<file path="config.mk">
export PLATFORM = asap7
export DESIGN_NAME = fmap_streamer_flat
export DESIGN_NICKNAME = d
export VERILOG_FILES = /design/src/rtl/fmap_streamer_if.sv /design/src/rtl/fmap_streamer.sv /design/src/flat_wrapper.sv
export SDC_FILE = /design/constraint.sdc
export NUM_CORES = 1
export LEC_CHECK = 0
export BUFFER_PORTS_ARGS = -buffer_cell BUFx4_ASAP7_75t_R
export CORE_AREA = 3 3 11.1 11.3
export CORNER = WC
export CTS_BUF_LIST = BUFx4_ASAP7_75t_R BUFx8_ASAP7_75t_R
export DETAILED_ROUTE_END_ITERATION = 12
export DIE_AREA = 0 0 14.1 14.3
export PLACE_DENSITY = 0.93
export SYNTH_ARGS = -nofsm -noshare
export SYNTH_HDL_FRONTEND = slang
export SYNTH_SLANG_ARGS = --single-unit
</file>
<file path="constraint.sdc">
# times in ps, capacitances in fF
create_clock -name clk -period 650 [get_ports clk]
set_input_delay 65 -clock clk [delete_from_list [all_inputs] [get_ports clk]]
set_output_delay 65 -clock clk [all_outputs]
set_load 5 [all_outputs]
</file>
<file path="src/rtl/fmap_streamer_if.sv">
// Bundles the SRAM read port and the pixel stream that fmap_streamer drives.
interface fmap_streamer_if #(
    parameter int AW = 10,
    parameter int DW = 24
);
    logic          mem_ren;
    logic [AW-1:0] mem_addr;
    logic [DW-1:0] mem_rdata;
    logic          valid;
    logic [DW-1:0] D;

    modport master (
        output mem_ren, mem_addr, valid, D,
        input  mem_rdata
    );

    modport slave (
        input  mem_ren, mem_addr, valid, D,
        output mem_rdata
    );
endinterface

</file>
<file path="src/rtl/fmap_streamer.sv">
// Streams an NH x NW feature map out of 1-cycle-latency SRAM in raster order,
// with ROW_GAP idle cycles between rows and PAD trailing rows of zero pixels.
module fmap_streamer #(
    parameter int KER_SIZE = 3,
    parameter int BITWIDTH = 8,
    parameter int NFMAPS   = 3,
    parameter int NW       = 32,
    parameter int NH       = 32,
    parameter int PAD      = 1,
    parameter int ROW_GAP  = 1,
    parameter int AW       = 10
) (
    input  logic            clk,
    input  logic            rstn,
    input  logic            start,
    input  logic            hold,
    input  logic [AW-1:0]   base_addr,
    output logic            busy,
    output logic            done,
    fmap_streamer_if.master bus
);
    localparam int DW   = NFMAPS * BITWIDTH;
    localparam int ROWS = NH + PAD;
    localparam int CW   = (NW > 1) ? $clog2(NW) : 1;
    localparam int RW   = $clog2(ROWS + 1);
    localparam int GW   = (ROW_GAP > 1) ? $clog2(ROW_GAP) : 1;
    localparam logic [GW-1:0] GAP_LAST = (ROW_GAP > 0) ? GW'(ROW_GAP - 1) : '0;

    localparam logic [2:0] IDLE  = 3'd0;
    localparam logic [2:0] ROW   = 3'd1;
    localparam logic [2:0] GAP   = 3'd2;
    localparam logic [2:0] BPAD  = 3'd3;
    localparam logic [2:0] DRAIN = 3'd4;

    if (KER_SIZE <= PAD) begin : g_cfg_check
        $error("fmap_streamer: KER_SIZE must exceed PAD");
    end

    logic [2:0]    state_q, state_d;
    logic [CW-1:0] col_q, col_d;
    logic [RW-1:0] row_q, row_d;
    logic [GW-1:0] gap_q, gap_d;
    logic [AW-1:0] addr_q, addr_d;
    logic          s1_v_q, s1_v_d;
    logic          s1_pad_q, s1_pad_d;
    logic          valid_q, valid_d;
    logic [DW-1:0] d_q, d_d;
    logic          done_q, done_d;
    logic          issue, issue_pad;
    logic          row_end, last_row;

    assign row_end  = (col_q == CW'(NW - 1));
    assign last_row = (row_q == RW'(ROWS - 1));

    always_comb begin
        state_d   = state_q;
        col_d     = col_q;
        row_d     = row_q;
        gap_d     = gap_q;
        addr_d    = addr_q;
        done_d    = 1'b0;
        issue     = 1'b0;
        issue_pad = 1'b0;
        case (state_q)
            IDLE: begin
                if (start) begin
                    state_d = ROW;
                    addr_d  = base_addr;
                    col_d   = '0;
                    row_d   = '0;
                    gap_d   = '0;
                end
            end
            ROW, BPAD: begin
                if (!hold) begin
                    issue     = 1'b1;
                    issue_pad = (state_q == BPAD);
                    // Image rows are contiguous, so the address simply increments.
                    if (state_q == ROW) addr_d = addr_q + AW'(1);
                    if (row_end) begin
                        col_d = '0;
                        row_d = row_q + RW'(1);
                        if (last_row)                 state_d = DRAIN;
                        else if (ROW_GAP > 0)         state_d = GAP;
                        else if (row_q < RW'(NH - 1)) state_d = ROW;
                        else                          state_d = BPAD;
                    end else begin
                        col_d = col_q + CW'(1);
                    end
                end
            end
            GAP: begin
                if (!hold) begin
                    if (gap_q == GAP_LAST) begin
                        gap_d   = '0;
                        state_d = (row_q < RW'(NH)) ? ROW : BPAD;
                    end else begin
                        gap_d = gap_q + GW'(1);
                    end
                end
            end
            DRAIN: begin
                // Last issue sits in stage 1 here; once it moves to the output, finish.
                if (!s1_v_q) begin
                    state_d = IDLE;
                    done_d  = 1'b1;
                end
            end
            default: state_d = IDLE;
        endcase
    end

    always_comb begin
        s1_v_d   = issue;
        s1_pad_d = issue_pad;
        valid_d  = s1_v_q;
        d_d      = (s1_v_q && !s1_pad_q) ? bus.mem_rdata : '0;
    end

    always_ff @(posedge clk or negedge rstn) begin
        if (!rstn) begin
            state_q  <= IDLE;
            col_q    <= '0;
            row_q    <= '0;
            gap_q    <= '0;
            addr_q   <= '0;
            s1_v_q   <= 1'b0;
            s1_pad_q <= 1'b0;
            valid_q  <= 1'b0;
            d_q      <= '0;
            done_q   <= 1'b0;
        end else begin
            state_q  <= state_d;
            col_q    <= col_d;
            row_q    <= row_d;
            gap_q    <= gap_d;
            addr_q   <= addr_d;
            s1_v_q   <= s1_v_d;
            s1_pad_q <= s1_pad_d;
            valid_q  <= valid_d;
            d_q      <= d_d;
            done_q   <= done_d;
        end
    end

    assign bus.mem_ren  = issue && !issue_pad;
    assign bus.mem_addr = addr_q;
    assign bus.valid    = valid_q;
    assign bus.D        = d_q;
    assign busy         = (state_q != IDLE);
    assign done         = done_q;
endmodule
</file>
<file path="src/flat_wrapper.sv">
// flat-port wrapper written by rule: the top's interface ports become plain ports
module fmap_streamer_flat 
#(
    parameter int KER_SIZE = 3,
    parameter int BITWIDTH = 8,
    parameter int NFMAPS   = 3,
    parameter int NW       = 32,
    parameter int NH       = 32,
    parameter int PAD      = 1,
    parameter int ROW_GAP  = 1,
    parameter int AW       = 10
)
  (clk, rstn, start, hold, base_addr, busy, done, bus_mem_ren, bus_mem_addr, bus_valid, bus_D, bus_mem_rdata);
  fmap_streamer_if #(.AW(AW)) bus_i ();
  input  logic clk;
  input  logic rstn;
  input  logic start;
  input  logic hold;
  input  logic [AW-1:0] base_addr;
  output logic busy;
  output logic done;
  output wire logic [$bits(bus_i.mem_ren)-1:0] bus_mem_ren;
  output wire logic [$bits(bus_i.mem_addr)-1:0] bus_mem_addr;
  output wire logic [$bits(bus_i.valid)-1:0] bus_valid;
  output wire logic [$bits(bus_i.D)-1:0] bus_D;
  input wire logic [$bits(bus_i.mem_rdata)-1:0] bus_mem_rdata;
  assign bus_mem_ren = bus_i.mem_ren;
  assign bus_mem_addr = bus_i.mem_addr;
  assign bus_valid = bus_i.valid;
  assign bus_D = bus_i.D;
  assign bus_i.mem_rdata = bus_mem_rdata;
  fmap_streamer #(.KER_SIZE(KER_SIZE), .BITWIDTH(BITWIDTH), .NFMAPS(NFMAPS), .NW(NW), .NH(NH), .PAD(PAD), .ROW_GAP(ROW_GAP), .AW(AW)) u_core (.clk(clk), .rstn(rstn), .start(start), .hold(hold), .base_addr(base_addr), .busy(busy), .done(done), .bus(bus_i));
endmodule
</file>
# Word level (Yosys, flattened, before mapping)
# Cells that the tools add are included.
dict set report word_totals {
  latch_bits 0
  romBits 0
  ff_bits 53
  input_bits 38
  wordCells 74
  out_inout_bits 38
  ramBits 0
  n_memories 0
}
dict set report op_classes {
  reduce_logical 14
  magnitude_cmp 1
  div_mod_pow 0
  multipliers 0
  muxes 32
  eq_ne 13
  bitwise 0
  shift 0
  n_addsub 4
}
# operator count
set op_table {}
lappend op_table {{$mux 10} 3}
lappend op_table {{$mux 24} 1}
lappend op_table {{$mux 3} 7}
lappend op_table {{$pmux 10 s2} 1}
lappend op_table {{$mux 6} 3}
lappend op_table {{$mux 5} 3}
lappend op_table {{$pmux 3 s4} 1}
lappend op_table {{$pmux 6 s2} 1}
lappend op_table {{$add 10x1->10 const B} 1}
lappend op_table {{$ne 2x2->1 const B} 5}
lappend op_table {{$pmux 5 s2} 1}
lappend op_table {{$mux 1} 9}
lappend op_table {{$reduce_and 4->1} 2}
lappend op_table {{$add 6x1->6 const B} 1}
lappend op_table {{$eq 3x2->1 const B} 2}
lappend op_table {{$eq 6x6->1 const B} 1}
lappend op_table {{$lt 6x6->1 const B} 1}
lappend op_table {{$reduce_and 3->1} 2}
lappend op_table {{$reduce_and 6->1} 1}
lappend op_table {{$add 5x1->5 const B} 1}
lappend op_table {{$eq 5x5->1 const B} 1}
lappend op_table {{$ne 2x1->1 const B} 2}
lappend op_table {{$reduce_bool 2->1} 2}
lappend op_table {{$eq 3x1->1 const B} 1}
lappend op_table {{9 further kinds} 11}

# Logic depth before layout (Yosys ltp)
dict set report depth {
  depth_word 5
  depth_mapped 7
  ltp_nobuf 5
}

# Worst setup path after synthesis
# Ideal clock, no wire load.
dict set report synth_path {
  path_type {register to register}
  start {register u_core.addr_q[0] (netlist: u_core.bus.mem_addr[0])}
  end {register u_core.addr_q[8] (netlist: u_core.bus.mem_addr[8])}
  path_stages_with_launch 7
  path_buffers 1
  slack_ps 186.7
  period_less_slack_ps 463.3
  setup_time_ps 10.6
  t_arrival_ps 452.7
  required_time_ps 639.4
  cell_sequence {DFFASRHQNx1 > OR5x1 > OR3x2 > OR4x1 > AO21x1 > OA211x2 > BUFx6f}
}
dict set report synth_via {
  elab_chain_cells 4
}
# element line_no
set synth_lines {}
lappend synth_lines {{from (decl)} fmap_streamer.sv:43} ;# logic [AW-1:0] addr_q, addr_d;
lappend synth_lines {{from (signal assigned)} fmap_streamer.sv:137} ;# addr_q <= addr_d;
lappend synth_lines {{$add 10x1->10} fmap_streamer.sv:79} ;# if (state_q == ROW) addr_d = addr_q + AW'(1);
lappend synth_lines {{$mux 10} fmap_streamer.sv:79}
lappend synth_lines {{$mux 10} fmap_streamer.sv:75} ;# if (!hold) begin
lappend synth_lines {{$pmux 10 s2} fmap_streamer.sv:64} ;# case (state_q)
# Every way passes these cells. The select of a mux whose other input is x is not followed.
# A chain may end at the register's enable or synchronous reset.

# Final worst setup path
dict set report layout_path {
  start {register u_core.state_q[0]}
  end {register u_core.col_q[3]}
}
dict set report layout_via {
  elab_chain_cells 4
  word_cells_on_any_way 9
  classes_between {4 x eq/ne; 1 x mux; 4 x reduce/logical}
}
# element line_no
set layout_lines {}
lappend layout_lines {{from (decl)} fmap_streamer.sv:39} ;# logic [2:0] state_q, state_d;
lappend layout_lines {{from (signal assigned)} fmap_streamer.sv:133} ;# state_q <= state_d;
lappend layout_lines {{$eq 3x1->1 or $eq 3x2->1 (tied branches)} fmap_streamer.sv:64}
lappend layout_lines {{$reduce_or 2->1} fmap_streamer.sv:64}
lappend layout_lines {{$ne 2x2->1 (no line) or $reduce_bool 2->1 (tied branches)} n/a}
lappend layout_lines {{$reduce_and 3->1 (no line)} n/a}
lappend layout_lines {{to (signal assigned)} fmap_streamer.sv:134} ;# col_q <= col_d;
lappend layout_lines {{to (decl)} fmap_streamer.sv:40} ;# logic [CW-1:0] col_q, col_d;
# Several ways; a longest one is shown, not always the timed one.

==> flow_summary.json <==
{
  "synth_comb_area_leader": "simple AND/OR/NAND/NOR gates",
  "m4RoutedLength_microns": 157,
  "grt_max_degree": 53,
  "dpl-instance-area_sq_um": 47.5,
  "period_share_pct": 77.4,
  "cts_buffers": 5,
  "place_ws_ps": 161,
  "cts_root_buf": "BUFx4",
  "grt_pass1_vias": 2514,
  "p_leak_nw": 496,
  "grt_pass1_wl_microns": 1350,
  "seq_power_share_pct": 39.9,
  "multiInputGateArea_sq_um": 13.7,
  "netlist_area_sq_um": 37.0,
  "required_ps": 708,
  "critPathLaunchType": "flop",
  "rows": 29,
  "ys_top_cells_by_count": "INVx1, DFFASRHQNx1, AND3x1",
  "cts_buffer_depth": 2,
  "hpwl_microns": 708,
  "cp_max_fo": 13,
  "worst_pin_slew_ps": 244,
  "final_nets": 414,
  "worstSetupPathType": "flop to flop",
  "num-fill-cells": 292,
  "gr-total-overflow": 0,
  "rr_worst_depth": 5,
  "yosysMostFrequentCell": "INVx1",
  "post-synth-top-area-cell": "DFFASRHQNx1",
  "p_per_area_mw_per_mm2": 6160,
  "drc": 0,
  "postCtsSetupBuffers": 0,
  "p_sw_mw": 0.126,
  "drt_wl_total_microns": 882,
  "detail-route-antenna-nets": 0,
  "final_layout_size_suffix_gt1_share_pct": 30.3,
  "netlist-cell-type-count": 32,
  "hold_violations": 0,
  "numPortBuffers": 75,
  "final_cell_area_sq_um": 48.2,
  "clk_latency_ps": 84,
  "fin_tns_setup_ps": 0,
  "power.share.switching_pct": 42.4,
  "design.core.area_sq_um": 63.0,
  "outcome": "complete, no violations",
  "timing.final.setup_violations": 0,
  "viasPerCell": 6.44,
  "wl_per_cell_microns": 2.03,
  "hold_class": "input port to async pin",
  "ys_ff_latch": 52,
  "synth_area_leaders": "DFFASRHQNx1, AND3x1, INVx1, AO21x1, OAI21x1",
  "regArea_sq_um": 19.7,
  "p_comb_share_pct": 48.4,
  "seq_area_frac_synth_pct": 53.3,
  "cts_resized": 0,
  "clockPowerShare_pct": 11.7,
  "cts_max_level": 2,
  "rsz0062_at_grt": "no",
  "hold_ws_ps": 7.43,
  "num_vias": 2796,
  "intPower_mw": 0.171,
  "finalWorstSetupSlack_ps": 147,
  "post-synth-top-area-fraction_pct": 53.3,
  "start_util_pct": 58.7,
  "fp.dieH_microns": 14.3,
  "pin_count": 76,
  "peakVddDrop_mv": 2.10,
  "drtIter0Drc": 110,
  "synthXorXnorAreaFrac_pct": 0.868,
  "ys_warn_count": 1,
  "place.gp.congestion": 0.522,
  "clk_pin_slew_ps": 43,
  "cap_viol_max_count": 0,
  "synthArstFlopShare_pct": 100,
  "die_area_sq_um": 202,
  "synth-compound-area-share_pct": 15.9,
  "antenna_cells": 0,
  "slew_headroom_pct": 23.6,
  "fmax_mhz": 1990,
  "die_w_microns": 14.1,
  "synth_fa_ha_area_share_pct": 0,
  "wl_m2_microns": 299,
  "cts_hold_buf": 0,
  "cts_num_sinks": 52,
  "maxSlewViolCount": 0,
  "synth_ff_type": "DFFASRHQNx1",
  "syn_avg_cell_area_sq_um": 0.145,
  "globalRouteTotalUtil_pct": 5.19,
  "drt_pass1_iterations": 4,
  "syn_inst": 255,
  "syn2layout_area_growth_pct": 30.4,
  "cts_tree": "done",
  "dr_wl_m3_microns": 379,
  "clock_skew_ps": 5.45,
  "total_power_mw": 0.297,
  "arrival_ps": 561,
  "fin_crit_ps": 503,
  "crit_path_end_kind": "flop",
  "synth-simple-area-share_pct": 20.4
}
## cells in the final DEF (no fill, tap or decap)
cell type,n
NAND2x1,7
OR3x2,1
AO32x1,5
AOI22x1,4
OAI21x1,8
OR2x2,6
AND3x1,34
AO31x2,1
INVx3,2
NOR3x1,1
AND2x2,9
OA21x2,4
OA22x2,1
INVx6,1
OR3x1,7
BUFx2,1
AO22x1,2
OA222x2,1
INVx1,53
TIEHIx1,52
NAND2x2,1
BUFx4,80
XNOR2x2,2
DFFASRHQNx1,52
AO21x1,14
OR5x1,4
OR4x1,4
AND4x1,2
OA211x2,4
OAI22x1,1
AOI21x1,6
NOR2x1,6
## per-stage QoR
| step | instances | util [%] |
|---|---|---|
| final | 434 | 76.5 |
| after global routing | 434 | 76.5 |
| after CTS | 434 | 76.5 |
| after detailed placement | 427 | 75.5 |
| after global placement | 427 | 75.5 |
| after floorplan | 306 | - |
## worst max-delay path: stages, from the launching register on
cell and delay, ps:
DFFASRHQNx1 166, NOR2x1 89, OA21x2 82, NAND2x1 61, OA211x2 50, AO21x1 24
## sequential cells by signal, summed over array words and instances, names as in the netlist
| signal | cells |
|---|---|
| u_core.row_q | 6 |
| u_core.bus.valid | 1 |
| u_core.done | 1 |
| u_core.col_q | 5 |
| u_core.s1_pad_q | 1 |
| u_core.bus.mem_addr | 10 |
| u_core.state_q | 3 |
| u_core.bus.D | 24 |
| u_core.s1_v_q | 1 |
## path summary, 6_finish.rpt
| check | from | to | slack (ps) |
|---|---|---|---|
| max in group asynchronous | rstn | u_core.bus.D[15] | 588 |
| max | u_core.state_q[0] | u_core.col_q[3] | 147 |
| min in group clk | bus_mem_rdata[7] | u_core.bus.D[7] | 8 |
| min reg2reg | u_core.bus.mem_addr[9] | u_core.bus.mem_addr[9] | 87 |
| max reg2reg | u_core.state_q[0] | u_core.col_q[3] | 147 |
| min | rstn | u_core.bus.mem_addr[4] | 7 |
## per-layer routing
metal / track usage [%] / up-vias / part of all wire (%)
M1: - / 1029 / -
M2: 11.4 / 1517 / 34
M3: 8.87 / 217 / 43
M4: 3.44 / 33 / 18
M5: 1.89 / 0 / 5.2
M6: 0 / 0 / 0
M7: 0 / - / 0
## power groups by stage
stage	clock (mW)	combinational (mW)	sequential (mW)
3_5_place_dp	0	0.145	0.120
3_3_place_gp	0	0.143	0.119
5_1_grt	0.0373	0.151	0.120
2_1_floorplan	0	0.115	0.111
6_report	0.0348	0.144	0.118
4_1_cts	0.0352	0.145	0.118
## layout make-up
class,instances,area share (%)
clock inverter,2,0.302
multi-input combinational,135,28.4
inverter,54,5.05
timing repair buffer,76,16.0
sequential,52,40.9
clock buffer,5,1.06
tie,52,4.72
tap,58,3.51
## cells by family (layout without fill, tap and decap cells)
kind of cell,count (synthesis),in the layout
and+or+nand+nor,82,82
xor gates and xnor gates,2,2
DFF,52,52
buffers and inverters,67,137
AOI/OAI and AO/OA,51,51
other,1,52
No activity file was read; power rests on OpenSTA's default activity.
